Note: the PDK is modified. The flow below ran on ASAP7 with modified .lib files, in which the cells' delays, pin capacitances and power were randomly rescaled. The results are therefore not those of the original ASAP7. The other PDK files (.lef, .gds, wire RC) are unchanged.

**config.mk**
```make
export PLATFORM = asap7
export DESIGN_NAME = glitch_free_clock_divider
export DESIGN_NICKNAME = d
export VERILOG_FILES = /design/src/rtl/glitch_free_clock_divider.sv
export SDC_FILE = /design/constraint.sdc
export NUM_CORES = 1
export LEC_CHECK = 0
export BUFFER_PORTS_ARGS = -buffer_cell BUFx4_ASAP7_75t_R
export CAP_MARGIN = 10
export CORE_MARGIN = 1.5
export CORE_UTILIZATION = 45
export CORNER = TC
export DETAILED_ROUTE_END_ITERATION = 16
export HOLD_SLACK_MARGIN = 15.0
export PLACE_DENSITY = 0.62
export SLEW_MARGIN = 15
export SYNTH_ARGS = -nofsm -noshare
export SYNTH_HDL_FRONTEND = slang
export SYNTH_SLANG_ARGS = --single-unit
export TC_NLDM_LIB_FILES = /design/modified/asap7sc7p5t_AO_RVT_TT_nldm_211120.lib /design/modified/asap7sc7p5t_INVBUF_RVT_TT_nldm_220122.lib /design/modified/asap7sc7p5t_OA_RVT_TT_nldm_211120.lib /design/modified/asap7sc7p5t_SIMPLE_RVT_TT_nldm_211120.lib /design/modified/asap7sc7p5t_SEQ_RVT_TT_nldm_220123.lib
```
**constraint.sdc**
```tcl
# times in ps, capacitances in fF
create_clock -name clk -period 510 [get_ports clk]
set_input_delay 51 -clock clk [delete_from_list [all_inputs] [get_ports clk]]
set_output_delay 51 -clock clk [all_outputs]
set_load 0.5 [all_outputs]
```
**src/rtl/glitch_free_clock_divider.sv**
```systemverilog
// glitch_free_clock_divider: registered clk/(2*(cur_div+1)) divider; ratio changes and stop only at the clk_out falling edge.
// Define GFCD_REQ_OVERWRITE_EN to let div_req while busy overwrite the pending ratio (last-wins).
module glitch_free_clock_divider #(
  parameter int               DIV_W     = 8,
  parameter logic [DIV_W-1:0] RESET_DIV = '0
) (
  input  logic             clk,
  input  logic             rst,
  input  logic             en,
  input  logic             div_req,
  input  logic [DIV_W-1:0] div_val,
  output logic             div_ack,
  output logic             busy,
  output logic             running,
  output logic [DIV_W-1:0] cur_div,
  output logic             clk_out
);
  typedef enum logic [1:0] {STOP, RUN, DRAIN} state_t;
  state_t           state_q, state_d;
  logic [DIV_W-1:0] cnt_q, cnt_d, cur_div_q, cur_div_d, pend_q, pend_d;
  logic             clk_out_q, clk_out_d, busy_q, busy_d, ack_q, ack_d, running_q, running_d;
  logic             active, hit, fall, apply;
  always_comb begin
    active    = state_q != STOP;
    hit       = active && cnt_q == cur_div_q;
    fall      = hit && clk_out_q;
    apply     = busy_q && (!active || fall);
    cur_div_d = apply ? pend_q : cur_div_q;
    ack_d     = apply;
`ifdef GFCD_REQ_OVERWRITE_EN
    pend_d    = div_req ? div_val : pend_q;
    busy_d    = div_req || (busy_q && !apply);
`else
    pend_d    = (div_req && !busy_q) ? div_val : pend_q;
    busy_d    = busy_q ? !apply : div_req;
`endif
    clk_out_d = active ? clk_out_q ^ hit : en;
    cnt_d     = (active && !hit) ? cnt_q + 1'b1 : '0;
    // a falling edge with en low ends the drain; en high at any time resumes RUN
    state_d   = !active ? (en ? RUN : STOP) : (fall && !en) ? STOP : en ? RUN : DRAIN;
    running_d = state_d != STOP;
  end
  always_ff @(posedge clk or negedge rst) begin
    if (!rst) begin
      state_q   <= STOP;
      cnt_q     <= '0;
      cur_div_q <= RESET_DIV;
      pend_q    <= '0;
      clk_out_q <= 1'b0;
      busy_q    <= 1'b0;
      ack_q     <= 1'b0;
      running_q <= 1'b0;
    end else begin
      state_q   <= state_d;
      cnt_q     <= cnt_d;
      cur_div_q <= cur_div_d;
      pend_q    <= pend_d;
      clk_out_q <= clk_out_d;
      busy_q    <= busy_d;
      ack_q     <= ack_d;
      running_q <= running_d;
    end
  end
  assign div_ack = ack_q;
  assign busy    = busy_q;
  assign running = running_q;
  assign cur_div = cur_div_q;
  assign clk_out = clk_out_q;
endmodule

```
**asap7_excerpts/config.mk**
```make
# From asap7/config.mk (excerpt)
# A value set with ?= is a default, which the design's own settings replace.
export DONT_USE_CELLS          = *x1p*_ASAP7* *xp*_ASAP7*
export DONT_USE_CELLS          += SDF* ICG*
export MIN_ROUTING_LAYER       ?= M2
export MIN_CLK_ROUTING_LAYER   ?= M4
export MAX_ROUTING_LAYER       ?= M7
```
**asap7_excerpts/tech.lef**
```lef
# From asap7/lef/asap7_tech_1x_201209.lef (excerpt)
LAYER M1
  TYPE ROUTING ;
  DIRECTION VERTICAL ;
  PITCH 0.036 ;
  WIDTH 0.018 ;
END M1
LAYER M2
  TYPE ROUTING ;
  DIRECTION HORIZONTAL ;
  WIDTH 0.018 ;
  PITCH 0.045 0.036 ;
END M2
LAYER M3
  TYPE ROUTING ;
  DIRECTION VERTICAL ;
  PITCH 0.036 ;
  WIDTH 0.018 ;
END M3
LAYER M4
  TYPE ROUTING ;
  DIRECTION HORIZONTAL ;
  PITCH 0.048 ;
  WIDTH 0.024 ;
END M4
LAYER M5
  TYPE ROUTING ;
  DIRECTION VERTICAL ;
  PITCH 0.048 ;
  WIDTH 0.024 ;
END M5
LAYER M6
  TYPE ROUTING ;
  DIRECTION HORIZONTAL ;
  PITCH 0.064 ;
  WIDTH 0.032 ;
END M6
LAYER M7
  TYPE ROUTING ;
  DIRECTION VERTICAL ;
  PITCH 0.064 ;
  WIDTH 0.032 ;
  TYPE ROUTING ;
  DIRECTION VERTICAL ;
END M7
# From asap7/lef/asap7sc7p5t_28_R_1x_220121a.lef (excerpt)
SITE asap7sc7p5t
  CLASS CORE ;
  SIZE 0.054 BY 0.270 ;
END asap7sc7p5t
```
**asap7_excerpts/setRC.tcl**
```tcl
# From asap7/setRC.tcl (excerpt)
# kohm/um and fF/um, for estimates until the routed wires are extracted.
set_layer_rc -layer M2 -resistance 4.62311E-02 -capacitance 1.84542E-01
set_layer_rc -layer M3 -resistance 3.63251E-02 -capacitance 1.53955E-01
set_layer_rc -layer M4 -resistance 2.03083E-02 -capacitance 1.89434E-01
set_layer_rc -layer M5 -resistance 1.93005E-02 -capacitance 1.71593E-01
set_layer_rc -layer M6 -resistance 1.18619E-02 -capacitance 1.76146E-01
set_layer_rc -layer M7 -resistance 1.25311E-02 -capacitance 1.47030E-01
set_wire_rc -signal -resistance 3.23151E-02 -capacitance 1.73323E-01
set_wire_rc -clock -resistance 5.13971E-02 -capacitance 1.44549E-01
```
**asap7_excerpts/modified/cells.lib**
```liberty
/* Modified .lib (not the original ASAP7 values) */
/* An excerpt, not the whole library; the values are the modified ones that the flow read. It holds,
   for a selection of cell families, the type with the most instances after synthesis of the first
   run. Some cells of the worst setup path after layout of the first run are included. Delay tables
   are given for some arcs of that path, cut to the rows and columns near its slews and loads.
   Further tables are examples, with their first few index points only. All files have the units and
   conditions of the first. Everything else is left out. */
/* /design/modified/asap7sc7p5t_AO_RVT_TT_nldm_211120.lib (modified) */
library (asap7sc7p5t_AO_RVT_TT_nldm_211120) {
  delay_model : table_lookup;
  capacitive_load_unit (1,ff);
  leakage_power_unit : "1pW";
  time_unit : "1ps";
  voltage_unit : "1V";
  input_threshold_pct_fall : 50;
  input_threshold_pct_rise : 50;
  nom_voltage : 0.7;
  output_threshold_pct_fall : 50;
  output_threshold_pct_rise : 50;
  slew_lower_threshold_pct_fall : 10;
  slew_lower_threshold_pct_rise : 10;
  slew_upper_threshold_pct_fall : 90;
  slew_upper_threshold_pct_rise : 90;
  lu_table_template (delay_template_7x7_x1) {
    variable_1 : input_net_transition;
    variable_2 : total_output_net_capacitance;
  }
  power_lut_template (power_template_7x7_x1) {
    variable_1 : input_transition_time;
    variable_2 : total_output_net_capacitance;
  }
  cell (AO221x1_ASAP7_75t_R) {
    area : 0.1458;
    leakage_power () {
      value : 210.087;
    }
    pin (Y) {
      direction : output;
      function : "(A1 * A2) + (B1 * B2) + (C)";
      timing () {
        related_pin : "A1";
        timing_sense : positive_unate;
        timing_type : combinational;
        cell_rise (delay_template_7x7_x1) {
          index_1 ("5, 10, 20");
          index_2 ("0.72, 1.44");
          values ( \
            "26.8439, 30.8333", \
            "28.3544, 32.3403", \
            "31.7751, 35.7703" \
          );
        }
      }
      internal_power () {
        related_pin : "C";
        when : "(!A1 * !A2 * !B1 * !B2)";
        rise_power (power_template_7x7_x1) {
          index_1 ("5, 10");
          index_2 ("0.72, 1.44, 2.88");
          values ( \
            "0.127741, 0.132878, 0.1377", \
            "0.124672, 0.129588, 0.13475" \
          );
        }
      }
    }
    pin (A1) {
      direction : input;
      capacitance : 0.401123;
    }
    pin (A2) {
      direction : input;
      capacitance : 0.371965;
    }
    pin (B1) {
      direction : input;
      capacitance : 0.440161;
    }
    pin (B2) {
      direction : input;
      capacitance : 0.412211;
    }
    pin (C) {
      direction : input;
      capacitance : 0.409409;
    }
  }
}
/* /design/modified/asap7sc7p5t_INVBUF_RVT_TT_nldm_220122.lib (modified) */
library (asap7sc7p5t_INVBUF_RVT_TT_nldm_211120) {
  lu_table_template (delay_template_7x7_x1) {
    variable_1 : input_net_transition;
    variable_2 : total_output_net_capacitance;
  }
  cell (BUFx2_ASAP7_75t_R) {
    area : 0.0729;
    leakage_power () {
      value : 132.333;
    }
    pin (Y) {
      direction : output;
      function : "A";
    }
    pin (A) {
      direction : input;
      capacitance : 0.491537;
    }
  }
  cell (BUFx3_ASAP7_75t_R) {
    area : 0.08748;
    pin (Y) {
      direction : output;
      function : "A";
      timing () {
        related_pin : "A";
        timing_sense : positive_unate;
        timing_type : combinational;
        cell_fall (delay_template_7x7_x1) {
          index_1 ("40, 80");
          index_2 ("11.52, 23.04, 46.08");
          values ( \
            "27.1361, 35.4297, 51.9316", \
            "33.2109, 41.5859, 58.0946" \
          );
        }
      }
    }
    pin (A) {
      direction : input;
      capacitance : 0.579223;
    }
  }
  cell (BUFx4_ASAP7_75t_R) {
    area : 0.10206;
    pin (Y) {
      direction : output;
      function : "A";
      timing () {
        related_pin : "A";
        timing_sense : positive_unate;
        timing_type : combinational;
        cell_rise (delay_template_7x7_x1) {
          index_1 ("20, 40, 80");
          index_2 ("2.88, 5.76");
          values ( \
            "19.1249, 21.6384", \
            "23.503, 26.0168", \
            "30.1415, 32.7819" \
          );
        }
      }
    }
    pin (A) {
      direction : input;
      capacitance : 0.495651;
    }
  }
  cell (INVx1_ASAP7_75t_R) {
    area : 0.04374;
    leakage_power () {
      value : 72.6455;
    }
    pin (Y) {
      direction : output;
      function : "!A";
      timing () {
        related_pin : "A";
        timing_sense : negative_unate;
        timing_type : combinational;
        cell_rise (delay_template_7x7_x1) {
          index_1 ("20, 40");
          index_2 ("2.88, 5.76, 11.52");
          values ( \
            "19.6831, 30.1855, 51.1889", \
            "26.2596, 37.1646, 58.1371" \
          );
        }
      }
    }
    pin (A) {
      direction : input;
      capacitance : 0.458747;
    }
  }
}
/* /design/modified/asap7sc7p5t_OA_RVT_TT_nldm_211120.lib (modified) */
library (asap7sc7p5t_OA_RVT_TT_nldm_211120) {
  lu_table_template (delay_template_7x7_x1) {
    variable_1 : input_net_transition;
    variable_2 : total_output_net_capacitance;
  }
  cell (OA21x2_ASAP7_75t_R) {
    area : 0.10206;
    leakage_power () {
      value : 263.177;
    }
    pin (Y) {
      direction : output;
      function : "(A1 * B) + (A2 * B)";
      timing () {
        related_pin : "A1";
        timing_sense : positive_unate;
        timing_type : combinational;
        cell_rise (delay_template_7x7_x1) {
          index_1 ("5, 10, 20");
          index_2 ("1.44, 2.88");
          values ( \
            "19.9832, 23.4771", \
            "21.424, 24.9156", \
            "24.5602, 27.9987" \
          );
        }
      }
    }
    pin (A1) {
      direction : input;
      capacitance : 0.549137;
    }
    pin (A2) {
      direction : input;
      capacitance : 0.579042;
    }
    pin (B) {
      direction : input;
      capacitance : 0.566927;
    }
  }
}
/* /design/modified/asap7sc7p5t_SIMPLE_RVT_TT_nldm_211120.lib (modified) */
library (asap7sc7p5t_SIMPLE_RVT_TT_nldm_211120) {
  lu_table_template (delay_template_7x7_x1) {
    variable_1 : input_net_transition;
    variable_2 : total_output_net_capacitance;
  }
  power_lut_template (power_template_7x7_x1) {
    variable_1 : input_transition_time;
    variable_2 : total_output_net_capacitance;
  }
  cell (AND3x1_ASAP7_75t_R) {
    area : 0.08748;
    leakage_power () {
      value : 174.315;
    }
    pin (Y) {
      direction : output;
      function : "(A * B * C)";
      timing () {
        related_pin : "A";
        timing_sense : positive_unate;
        timing_type : combinational;
        cell_rise (delay_template_7x7_x1) {
          index_1 ("5, 10, 20");
          index_2 ("0.72, 1.44");
          values ( \
            "13.799, 16.1819", \
            "14.6154, 17.0281", \
            "16.421, 18.7644" \
          );
        }
      }
      internal_power () {
        related_pin : "C";
        rise_power (power_template_7x7_x1) {
          index_1 ("5, 10, 20");
          index_2 ("0.72, 1.44");
          values ( \
            "0.0980728, 0.102351", \
            "0.0948478, 0.0989298", \
            "0.0900932, 0.0937969" \
          );
        }
      }
    }
    pin (A) {
      direction : input;
      capacitance : 0.536677;
    }
    pin (B) {
      direction : input;
      capacitance : 0.503244;
    }
    pin (C) {
      direction : input;
      capacitance : 0.502584;
    }
  }
  cell (NAND2x1_ASAP7_75t_R) {
    area : 0.08748;
    leakage_power () {
      value : 92.1479;
    }
    pin (Y) {
      direction : output;
      function : "(!A) + (!B)";
      timing () {
        related_pin : "A";
        timing_sense : negative_unate;
        timing_type : combinational;
        cell_rise (delay_template_7x7_x1) {
          index_1 ("5, 10");
          index_2 ("0.72, 1.44");
          values ( \
            "9.75447, 12.5408", \
            "11.3669, 14.2448" \
          );
        }
      }
    }
    pin (A) {
      direction : input;
      capacitance : 0.871361;
    }
    pin (B) {
      direction : input;
      capacitance : 0.871491;
    }
  }
  cell (NOR2x1_ASAP7_75t_R) {
    area : 0.08748;
    leakage_power () {
      value : 118.991;
    }
    pin (Y) {
      direction : output;
      function : "(!A * !B)";
      timing () {
        related_pin : "A";
        timing_sense : negative_unate;
        timing_type : combinational;
        cell_rise (delay_template_7x7_x1) {
          index_1 ("5, 10");
          index_2 ("0.72, 1.44");
          values ( \
            "8.26157, 10.759", \
            "9.60001, 12.1172" \
          );
        }
      }
    }
    pin (A) {
      direction : input;
      capacitance : 1.06144;
    }
    pin (B) {
      direction : input;
      capacitance : 1.07821;
    }
  }
  cell (OR5x1_ASAP7_75t_R) {
    area : 0.11664;
    leakage_power () {
      value : 119.842;
    }
    pin (Y) {
      direction : output;
      function : "(A) + (B) + (C) + (D) + (E)";
      timing () {
        related_pin : "A";
        timing_sense : positive_unate;
        timing_type : combinational;
        cell_rise (delay_template_7x7_x1) {
          index_1 ("5, 10, 20");
          index_2 ("0.72, 1.44, 2.88");
          values ( \
            "14.8872, 17.8002, 23.1502", \
            "16.4456, 19.3356, 24.6698", \
            "19.4243, 22.2926, 27.6073" \
          );
        }
      }
    }
    pin (A) {
      direction : input;
      capacitance : 0.470162;
    }
    pin (B) {
      direction : input;
      capacitance : 0.427397;
    }
    pin (C) {
      direction : input;
      capacitance : 0.425885;
    }
    pin (D) {
      direction : input;
      capacitance : 0.426459;
    }
    pin (E) {
      direction : input;
      capacitance : 0.460409;
    }
  }
  cell (TIEHIx1_ASAP7_75t_R) {
    area : 0.04374;
    leakage_power () {
      value : 1.23633;
    }
    pin (H) {
      direction : output;
      function : "1";
    }
  }
  cell (XNOR2x2_ASAP7_75t_R) {
    area : 0.16038;
    leakage_power () {
      value : 319.325;
    }
    pin (Y) {
      direction : output;
      function : "(A * B) + (!A * !B)";
      timing () {
        related_pin : "A";
        timing_sense : positive_unate;
        timing_type : combinational;
        when : "B";
        cell_rise (delay_template_7x7_x1) {
          index_1 ("5, 10");
          index_2 ("1.44, 2.88");
          values ( \
            "16.5346, 19.3251", \
            "17.4064, 20.1965" \
          );
        }
      }
    }
    pin (A) {
      direction : input;
      capacitance : 1.01156;
    }
    pin (B) {
      direction : input;
      capacitance : 0.977962;
    }
  }
}
/* /design/modified/asap7sc7p5t_SEQ_RVT_TT_nldm_220123.lib (modified) */
library (asap7sc7p5t_SEQ_RVT_TT_nldm_220123) {
  lu_table_template (delay_template_7x7) {
    variable_1 : input_net_transition;
    variable_2 : total_output_net_capacitance;
  }
  power_lut_template (passive_power_template_7x1) {
    variable_1 : input_transition_time;
  }
  cell (DFFASRHQNx1_ASAP7_75t_R) {
    area : 0.37908;
    leakage_power () {
      value : 507.857;
    }
    pin (QN) {
      direction : output;
      function : "IQN";
      timing () {
        related_pin : "CLK";
        timing_sense : non_unate;
        timing_type : rising_edge;
        cell_fall (delay_template_7x7) {
          index_1 ("20, 40");
          index_2 ("2.88, 5.76, 11.52, 23.04");
          values ( \
            "83.1521, 98.5984, 123.463, 168.053", \
            "89.67, 105.121, 130.003, 174.558" \
          );
        }
      }
    }
    pin (CLK) {
      direction : input;
      capacitance : 0.495302;
      internal_power () {
        when : "(!D * !RESETN * !SETN * !QN)";
        rise_power (passive_power_template_7x1) {
          index_1 ("5, 10, 20");
          values ( \
            "0.347118, 0.34334, 0.336996" \
          );
        }
      }
    }
    pin (D) {
      direction : input;
      capacitance : 0.600997;
    }
    pin (RESETN) {
      direction : input;
      capacitance : 0.791575;
    }
    pin (SETN) {
      direction : input;
      capacitance : 1.15501;
    }
    ff (IQN,IQNN) {
      clear : "!SETN";
      clocked_on : "CLK";
      next_state : "!D";
      preset : "!RESETN";
    }
  }
}
```
(results with the modified .lib)
Cells and area after synthesis of the first run, for the excerpt's cell types

Instances and area:

| cell type        | count | total area (sq um) |
|---|---|---|
| AND3x1           | 33    | 2.887 |
| DFFASRHQNx1      | 30    | 11.372 |
| INVx1            | 22    | 0.962 |
| AO221x1          | 9     | 1.312 |
| OR5x1            | 9     | 1.050 |
| BUFx2            | 9     | 0.656 |
| XNOR2x2          | 8     | 1.283 |
| NAND2x1          | 7     | 0.612 |
| OA21x2           | 2     | 0.204 |
| BUFx3            | 2     | 0.175 |
| NOR2x1           | 1     | 0.087 |
| TIEHIx1          | 1     | 0.044 |
| other types (13) | 49    | 6.196 |
| all cells        | 182   | 26.842 |

Slew, load and delay along the final worst setup path of the first run

Extracted parasitics: loads include the wires, and delays are computed at the effective capacitance, not at the whole load.

Path kind: register to output
Clock arrival at the launching flip-flop: 32.4 ps

Arcs:

| cell type   | timing arc | transitions  | wire delay to the input (ps) | input transition (ps) | fanout | output load (fF) | arc delay (ps) | output arrival (ps) |
|---|---|---|---|---|---|---|---|---|
| DFFASRHQNx1 | CLK -> QN  | rise -> fall | 0.0                          | 20.4                  | 9      | 6.61             | 102.0          | 134.4 |
| BUFx3       | A -> Y     | fall -> fall | 0.2                          | 73.5                  | 17     | 12.56            | 31.4           | 166.1 |
| INVx1       | A -> Y     | fall -> rise | 3.8                          | 27.0                  | 10     | 6.58             | 35.0           | 204.9 |
| BUFx4       | A -> Y     | rise -> rise | 1.6                          | 59.5                  | 1      | 0.75             | 24.8           | 231.3 |

Data arrival time: 231.4 ps
Required time: 459.0 ps
Slack: 227.6 ps

(results with the modified .lib)
==> results of run 1 <==
==> routing by layer <==
layer	part of all wire, %	wire, um	vias up
M7	0	0	-
M6	0	0	0
M5	2.1	11	0
M4	8.5	45	21
M3	55	289	77
M2	34	181	1068
M1	-	-	713
==> worst max-delay path: stages (launching register included) <==
cell and delay, ps:
DFFASRHQNx1 102, BUFx3 31, INVx1 35, BUFx4 25
==> final cells by class <==
type | instances | area share, %
clock buffers | 5 | 1.146
well taps | 56 | 5.133
multi-input cells | 116 | 41.93
repair buffers | 26 | 8.112
clock inverters | 3 | 0.7791
tie cells | 30 | 4.125
inverters | 22 | 3.025
flip-flops and latches | 30 | 35.75
==> state kept, by name, indices dropped and copies added (netlist names) <==
signal	cells
pend_q	8
running	1
clk_out	1
state_q	2
cur_div	8
div_ack	1
cnt_q	8
busy	1
==> through the flow <==
| step | cells | area [um^2] | power, mW | utilization (%) | setup slack (ps) |
|---|---|---|---|---|---|
| detailed placement | 278 | 31.06 | 0.3445 | 53.57 | 243.6 |
| floorplan | 211 | 28.11 | 0.3176 | - | 276.9 |
| finish | 288 | 31.81 | 0.3824 | 54.88 | 227.6 |
| global route | 288 | 31.81 | 0.3963 | 54.88 | 219.9 |
| CTS | 287 | 31.74 | 0.3829 | 54.75 | 227.5 |
| global placement | 278 | 31.06 | 0.3421 | 53.57 | 249.0 |
==> Yosys cell counts (all sizes together) <==
cell       number
AND4            7
INV            22
AOI211          8
AND3           33
BUF            13
OR4             3
NOR2            1
OA21            2
OR5             9
AO221           9
OR2             5
AND2            2
XNOR2           8
TIEHI           1
AO21            7
OA211           1
DFFASRHQN      30
OA31            1
OR3             2
OAI21           1
XOR2           10
NAND2           7
==> cells by family after synthesis <==
group                     after synthesis  synth area share, %
and+or+nand+nor                        69                24.01
xor gates and xnor gates               18                10.86
other                                   1               0.1630
DFF                                    30                42.37
AOI/OAI and AO/OA                      29                14.83
buffers and inverters                  35                7.768
==> cell usage in the layout (no fill, tap or decap), drive strengths merged, types with 8 or more instances in the layout <==
master	instances
DFFASRHQN	30
TIEHI	30
AO221	9
XOR2	10
XNOR2	8
AND3	33
AOI211	8
BUF	31
OR5	9
INV	25
==> report_power, final <==
group          switching, mW  internal [mW]
sequential            0.0349          0.123
combinational         0.0814          0.103
clock                 0.0267         0.0128
total                  0.143          0.239
==> final timing paths <==
check                                   to  cells after the start  startpoint  slack, ps
worst max register to register     clk_out                      4    cnt_q[0]        238
max in group asynchronous        pend_q[0]                      2         rst        470
worst min-delay path              cnt_q[4]                      2         rst         18
min in group clk                state_q[0]                      2          en         28
worst max-delay path                  busy                      3        busy        228
worst min register to register  cur_div[5]                      3   pend_q[5]         74
==> results.sh, run 1 <==
export IMPL_synth_top_cells_by_area="DFFASRHQNx1 (42%), AND3x1 (11%), AOI211x1 (5.2%)"
export IMPL_vdd_drop_max_mv=2.078
export IMPL_yosys_warnings=1
export IMPL_max_freq_mhz=3541
export IMPL_status="finished clean"
export IMPL_die_area_um2=115.0
export IMPL_syn_avg_cell_area_um2=0.1475
export IMPL_die_y_um=10.72
export IMPL_grt_overflow_total=0
export IMPL_holdWs_ps=17.52
export IMPL_synth_seq_cells=30
export IMPL_coreArea_um2=57.97
export IMPL_grt_use_m3_pct=13.00
export IMPL_use_m4_pct=2.726
export IMPL_cts_root_buf="BUFx2"
export IMPL_netlist_area_um2=26.84
export IMPL_layout_drive_gt1_share_pct=26.29
export IMPL_fp_row_count=28
export IMPL_yosys_area_top_type_share_pct=42.37
export IMPL_startpoint_type="flip-flop"
export IMPL_hold_viol=0
export IMPL_regArea_um2=11.37
export IMPL_critical_path_required_ps=459
export IMPL_drt_initial_drc_count=46
export IMPL_yosysTopAreaCell="DFFASRHQNx1"
export IMPL_worst_setup_path_type="flip-flop to output pin"
export IMPL_die_w_um=10.72
export IMPL_layout_nets=243
export IMPL_synth_seq_area_share_pct=42.37
export IMPL_finalSetupViolations=0
export IMPL_nFillCells=307
export IMPL_drv_slew=0
export IMPL_cts_sinks=30
export IMPL_clock_skew_ps=3.636
export IMPL_finalSetupTns_ps=0
export IMPL_track_usage_pct=5.826
export IMPL_port_buffers=23
export IMPL_maxCapViolCount=0
export IMPL_clk_pin_slew_ps=23
export IMPL_ctsResizeCount=0
export IMPL_grt_max_degree=31
export IMPL_htree_levels=2
export IMPL_vias=1879
export IMPL_grt_busiest_layer="M3"
export IMPL_first_pass_iters=4
export IMPL_cp_max_fo=17
export IMPL_diodes=0
export IMPL_ant_nets=0
export IMPL_grt_first_pass_wirelength_um=832
export IMPL_wire_per_inst_um=1.830
export IMPL_cp_end_kind="output pin"
export IMPL_rsz0062_at_grt="no"
export IMPL_wirelength_um=527
export IMPL_multiInputGateArea_um2=13.34
export IMPL_fin_crit_ps=282.4
export IMPL_worst_pin_slew_ps=134.6
export IMPL_start_util_pct=46.30
export IMPL_grt_use_m2_pct=10.95
export IMPL_synth_cells=182
export IMPL_power_leakage_nw=28.97
export IMPL_min_delay_path_class="input pin to asynchronous set/reset pin"
export IMPL_cts_setup_buffers=0
export IMPL_pin_count=24
export IMPL_drcViolationCount=0
export IMPL_ctsLongestPathBuffers=2
export IMPL_numCtsBuffers=5
export IMPL_clock_latency_ps=34
export IMPL_relSlewSlack_pct=57.94
export IMPL_finalCritPeriodShare_pct=55.37
export IMPL_viasPerCell=6.524
export IMPL_area_growth_pct=18.52
export IMPL_powerDensity_mw_per_mm2=12020
export IMPL_globalplace_congestion=0.5281
export IMPL_dpl_hpwl_um=396.2
export IMPL_grt_pass1_vias=1806
export IMPL_cp_arrival_ps=231
export IMPL_ctsHoldBuffers=1
export IMPL_cts_tree="built"
export IMPL_synth_cell_types=25
Note: power is estimated with default switching activity, not from simulation.
==> run 2: changes to the inputs <==
Settings changed: ABC_AREA from default to 1.
Clock period 510 ps to 260 ps, I/O delays scaled along.
(results with the modified .lib)
==> results.sh, run 2 <==
export IMPL_viasPerCell=5.428
export IMPL_synth_top_cells_by_area="DFFASRHQNx1 (50%), INVx1 (6.5%), OAI21x1 (6.1%)"
export IMPL_drv_slew=0
export IMPL_critPathTopFamily="flip-flops"
export IMPL_layout_nets=246
export IMPL_synth_xor_area_share_pct=6.824
export IMPL_combPwrFrac_pct=40.2
export IMPL_startpoint_type="flip-flop"
export IMPL_htree_levels=2
export IMPL_max_freq_mhz=4109
export IMPL_use_m4_pct=2.538
export IMPL_wirelength_um=393
export IMPL_min_delay_path_class="input pin to asynchronous set/reset pin"
export IMPL_synth_most_common_cell="INVx1"
export IMPL_finalSetupTns_ps=0
export IMPL_relSlewSlack_pct=70.32
export IMPL_critPathBufInv=2
export IMPL_cts_setup_buffers=0
export IMPL_regArea_um2=11.37
export IMPL_critical_path_required_ps=234
export IMPL_cp_arrival_ps=217
export IMPL_syn_avg_cell_area_um2=0.1403
export IMPL_grt_busiest_layer="M2"
export IMPL_grt_pass1_vias=1491
export IMPL_port_buffers=23
export IMPL_grt_overflow_total=0
export IMPL_yosysTopAreaCell="DFFASRHQNx1"
export IMPL_holdWs_ps=15.69
export IMPL_cp_cell_sequence="INVx1 -> BUFx4"
export IMPL_ant_nets=0
export IMPL_mostFrequentLayoutCells="INVx1 (34), DFFASRHQNx1 (30), TIEHIx1 (30)"
export IMPL_pin_count=24
export IMPL_die_y_um=10.13
export IMPL_finalCritPeriodShare_pct=93.59
export IMPL_numCtsBuffers=5
export IMPL_p_int_uw=440.6
export IMPL_synthAdderAreaFrac_pct=0
export IMPL_layout_drive_gt1_share_pct=30.21
export IMPL_cts_root_buf="BUFx2"
export IMPL_netlist_top_cells_count="INVx1 (34), DFFASRHQNx1 (30), AND2x2 (14)"
export IMPL_power_leakage_nw=28.45
export IMPL_die_area_um2=102.6
export IMPL_synthArstFlopShare_pct=100.0
export IMPL_rsz0062_at_grt="no"
export IMPL_switching_share_pct=32.16
export IMPL_first_pass_iters=3
export IMPL_grt_use_m2_pct=10.24
export IMPL_worst_r2r_cell_count=8
export IMPL_dpl_hpwl_um=309.8
export IMPL_power_frac_seq_pct=47.1
export IMPL_track_usage_pct=5.054
export IMPL_die_w_um=10.13
export IMPL_hold_viol=0
export IMPL_clock_latency_ps=32
export IMPL_cts_tree="built"
export IMPL_synthFlopType="DFFASRHQNx1"
export IMPL_rrSetupSlack_ps=27
export IMPL_start_util_pct=47.88
export IMPL_clk_pin_slew_ps=20
export IMPL_vias=1547
export IMPL_yosys_area_top_type_share_pct=49.74
export IMPL_worst_pin_slew_ps=94.99
export IMPL_multiInputGateArea_um2=9.390
export IMPL_synth_compound_area_share_pct=10.14
export IMPL_ctsLongestPathBuffers=2
export IMPL_slowest_stage="DFFASRHQNx1"
export IMPL_yosys_warnings=1
export IMPL_synth_comb_area_leader="simple AND/OR/NAND/NOR gates"
export IMPL_cp_end_kind="output pin"
export IMPL_netlist_area_um2=22.86
export IMPL_worst_setup_path_type="flip-flop to output pin"
export IMPL_drcViolationCount=0
export IMPL_finalSetupViolations=0
export IMPL_cpPeakStageDelay_ps=105
export IMPL_final_common_cell="INVx1"
export IMPL_coreArea_um2=47.75
export IMPL_area_growth_pct=29.15
export IMPL_globalplace_congestion=0.5076
export IMPL_wire_per_inst_um=1.379
export IMPL_yosys_area_share_simple_pct=24.11
export IMPL_synth_cell_types=19
export IMPL_grt_use_m3_pct=10.10
export IMPL_vdd_drop_max_mv=3.900
export IMPL_clock_skew_ps=2.692
export IMPL_synth_seq_area_share_pct=49.74
export IMPL_r2r_end="cur_div[0]"
export IMPL_drt_initial_drc_count=26
export IMPL_fp_row_count=25
export IMPL_grt_first_pass_wirelength_um=649
export IMPL_synth_cells=163
export IMPL_cp_max_fo=11
export IMPL_synth_seq_cells=30
export IMPL_clockPowerShare_pct=12.7
export IMPL_cts_sinks=30
export IMPL_grt_max_degree=31
export IMPL_worstReg2RegStart="cur_div[2]"
export IMPL_power_uw=649.6
export IMPL_powerDensity_mw_per_mm2=22000
export IMPL_status="finished clean"
export IMPL_maxCapViolCount=0
export IMPL_diodes=0
export IMPL_p_sw_uw=208.9
export IMPL_fin_crit_ps=243.3
export IMPL_nFillCells=279
[run 2: cell count changes in the layout (fill, tap and decap cells not counted), moves of 7 or more]
cell,delta
OAI21x1,+11
AOI211x1,-8
XOR2x2,-8
NOR2x1,+10
OR5x1,-9
BUFx2,+11
AO221x1,-9
XNOR2x2,-7
INVx1,+12
XNOR2x1,+8
AND3x1,-20
AND2x2,+12
[run 2: metrics by stage]
stage	area [um^2]	utilization (%)	instances	setup WS (ps)
floorplan	24.13	-	192	31.55
global placement	27.92	58.47	264	32.74
detailed placement	27.92	58.47	264	31.97
CTS	29.52	61.83	285	19.26
global route	29.52	61.83	285	8.797
finish	29.52	61.83	285	16.65
[run 2: worst max path at each step]
stage | end | start | cells past startpoint
after floorplan | busy | cnt_q[0] | 6
after global placement | cur_div[0] | cur_div[2] | 8
after detailed placement | cur_div[0] | cur_div[2] | 8
after CTS | busy | busy | 2
after global routing | busy | busy | 2
final | busy | busy | 2
[run 2: power by group through the flow]
| stage | clock network, mW | logic (mW) | registers [mW] |
|---|---|---|---|
| after detailed placement | 0 | 0.259 | 0.311 |
| after global placement | 0 | 0.257 | 0.311 |
| after floorplan | 0 | 0.197 | 0.301 |
| after global routing | 0.0877 | 0.275 | 0.310 |
| final | 0.0825 | 0.261 | 0.306 |
| after CTS | 0.0831 | 0.264 | 0.307 |
[run 2: logic make-up (layout without fill, tap and decap cells)]
logic type | count (synthesis) | in the layout
compound gates | 22 | 22
other cells | 1 | 30
xor+xnor | 9 | 9
flops | 30 | 30
buf+inv | 42 | 85
simple gates | 59 | 59
[run 2: per-layer routing]
layer	share of wire, %	routed length [um]
M2	38	149
M4	8.9	35
M6	0	0
M3	49	192
M7	0	0
M5	3.8	15
[run 2: cell type report]
cell class	instances	area share, %
Sequential cell	30	38.52
Multi-Input combinational cell	90	31.80
Timing Repair Buffer	41	12.64
Inverter	36	5.432
Tap cell	50	4.938
Tie cell	30	4.444
Clock buffer	7	1.975
Clock inverter	1	0.2469
[run 2: worst reg2reg max path, stage by stage, from the launching register on]
cell	delay, ps
DFFASRHQNx1	89
XNOR2x1	24
AND2x2	14
NAND2x1	13
OAI21x1	22
BUFx3	23
AND4x1	12
INVx1	6
AND2x2	12
[run 2: what timing repair did]
item / in CTS / in global routing
gates resized for setup: 0 / 0
hold buffers: 13 / 0
hold endpoints to repair: 40 / 0
==> run 3: changes to the inputs <==
Settings changed: CELL_PAD_IN_SITES_DETAIL_PLACEMENT from default to 0, CELL_PAD_IN_SITES_GLOBAL_PLACEMENT from default to 1, CTS_CLUSTER_DIAMETER from default to 40, PLACE_DENSITY 0.62 to 0.75.
(results with the modified .lib)
==> results.sh, run 3 (synthesized netlist as in run 2, its figures left out) <==
export IMPL_fp_row_count=25
export IMPL_finalCritPeriodShare_pct=88.70
export IMPL_clockPowerShare_pct=12.7
export IMPL_area_growth_pct=28.77
export IMPL_ant_nets=0
export IMPL_worst_setup_path_type="flip-flop to flip-flop"
export IMPL_coreArea_um2=47.75
export IMPL_drt_initial_drc_count=20
export IMPL_power_leakage_nw=28.35
export IMPL_vdd_drop_max_mv=4.030
export IMPL_layout_core_utilization_pct=61.65
export IMPL_setup_slack_ps=29.38
export IMPL_ctsLongestPathBuffers=2
export IMPL_dr_wl_m4_um=33
export IMPL_finalSetupViolations=0
export IMPL_clk_pin_slew_ps=19
export IMPL_combPwrFrac_pct=39.6
export IMPL_grt_overflow_total=0
export IMPL_viasPerCell=5.320
export IMPL_critical_path_required_ps=273
export IMPL_powerDensity_mw_per_mm2=21890
export IMPL_cts_tree="built"
export IMPL_die_y_um=10.13
export IMPL_clock_skew_ps=2.553
export IMPL_wire_per_inst_um=1.377
export IMPL_maxCapViolCount=0
export IMPL_diodes=0
export IMPL_rsz0062_at_grt="no"
export IMPL_dpl_hpwl_um=299.9
export IMPL_clock_latency_ps=32
export IMPL_relSlewSlack_pct=69.55
export IMPL_die_w_um=10.13
export IMPL_cts_sinks=30
export IMPL_dpl_worst_slack_ps=33.39
export IMPL_layout_nets=245
export IMPL_nFillCells=265
export IMPL_cts_root_buf="BUFx2"
export IMPL_p_sw_uw=206.3
export IMPL_globalplace_congestion=0.4990
export IMPL_cp_arrival_ps=244
export IMPL_die_area_um2=102.6
export IMPL_fin_crit_ps=230.6
export IMPL_hold_viol=0
export IMPL_cp_end_kind="flip-flop"
export IMPL_grt_max_degree=31
export IMPL_grt_pass1_vias=1443
export IMPL_drv_slew=0
export IMPL_power_frac_seq_pct=47.7
export IMPL_numCtsBuffers=5
export IMPL_track_usage_pct=5.048
export IMPL_cp_max_fo=10
export IMPL_status="finished clean"
export IMPL_rrSetupSlack_ps=29
export IMPL_m3WireLength_um=188
export IMPL_vias=1511
export IMPL_final_common_cell="INVx1"
export IMPL_grt_first_pass_wirelength_um=654
export IMPL_m2_length_um=158
export IMPL_port_buffers=23
export IMPL_htree_levels=2
export IMPL_pin_count=24
export IMPL_wirelength_um=391
export IMPL_layout_drive_gt1_share_pct=29.91
export IMPL_drcViolationCount=0
export IMPL_switching_share_pct=32.03
export IMPL_mostFrequentLayoutCells="INVx1 (34), DFFASRHQNx1 (30), TIEHIx1 (30)"
export IMPL_finalSetupTns_ps=0
export IMPL_max_freq_mhz=4336
export IMPL_startpoint_type="flip-flop"
export IMPL_worst_pin_slew_ps=97.44
export IMPL_routed_top_layer="M5"
export IMPL_p_int_uw=437.9
export IMPL_ctsResizeCount=0
export IMPL_min_delay_path_class="input pin to asynchronous set/reset pin"
export IMPL_start_util_pct=47.88
export IMPL_first_pass_iters=2
run 3: layout make-up:
class	instances	area, um^2	share of cell area, %
sequential	30	11.37	38.63
multi-input combinational	90	9.390	31.90
timing repair buffer	40	3.645	12.38
inverter	36	1.604	5.448
tap	50	1.458	4.953
tie	30	1.312	4.458
clock buffer	7	0.5832	1.981
clock inverter	1	0.07290	0.2476
run 3: through the flow:
| stage | instances | power [mW] | instance area (um^2) | hold WS [ps] |
|---|---|---|---|---|
| after floorplan | 192 | 0.4976 | 24.13 | 1.663 |
| after global placement | 263 | 0.5652 | 27.83 | 25.56 |
| after detailed placement | 263 | 0.5665 | 27.83 | 26.09 |
| after CTS | 284 | 0.6495 | 29.44 | 17.96 |
| after global routing | 284 | 0.6707 | 29.44 | 17.07 |
| final | 284 | 0.6443 | 29.44 | 16.83 |
run 3: what timing repair did:
item / in CTS / in global routing
endpoints found under the hold margin: 40 / 0
setup buffers: 0 / 0
hold buffers: 13 / 0
endpoints found under the setup margin: 0 / 0
run 3: layer usage:
layer | vias up | global-route usage [%]
M4 | 14 | 2.337
M1 | 596 | -
M7 | - | 0
M6 | 0 | 0
M3 | 69 | 9.519
M5 | 0 | 1.626
M2 | 832 | 11.24
run 3: critical path: stages, from the launching register on:
cell and delay (ps):
DFFASRHQNx1 90, XNOR2x1 24, AND2x4 13, NAND2x1 10, OAI21x1 22, BUFx3 23
AND4x1 11, INVx1 7, AND2x2 12
run 3: power by group through the flow:
stage	sequential [mW]	combinational, mW	clock, mW
4_1_cts	0.308	0.258	0.0835
2_1_floorplan	0.301	0.197	0
5_1_grt	0.312	0.270	0.0883
3_3_place_gp	0.313	0.252	0
6_report	0.307	0.255	0.0817
3_5_place_dp	0.313	0.254	0
run 3: worst paths after layout:
kind	start	endpoint	depth (start not counted)
min	rst	cnt_q[7]	3
min in group clk	div_val[3]	pend_q[3]	3
max	cnt_q[1]	cur_div[7]	8
max in group asynchronous	rst	pend_q[0]	3
min reg2reg	clk_out	clk_out	1
max reg2reg	cnt_q[1]	cur_div[7]	8
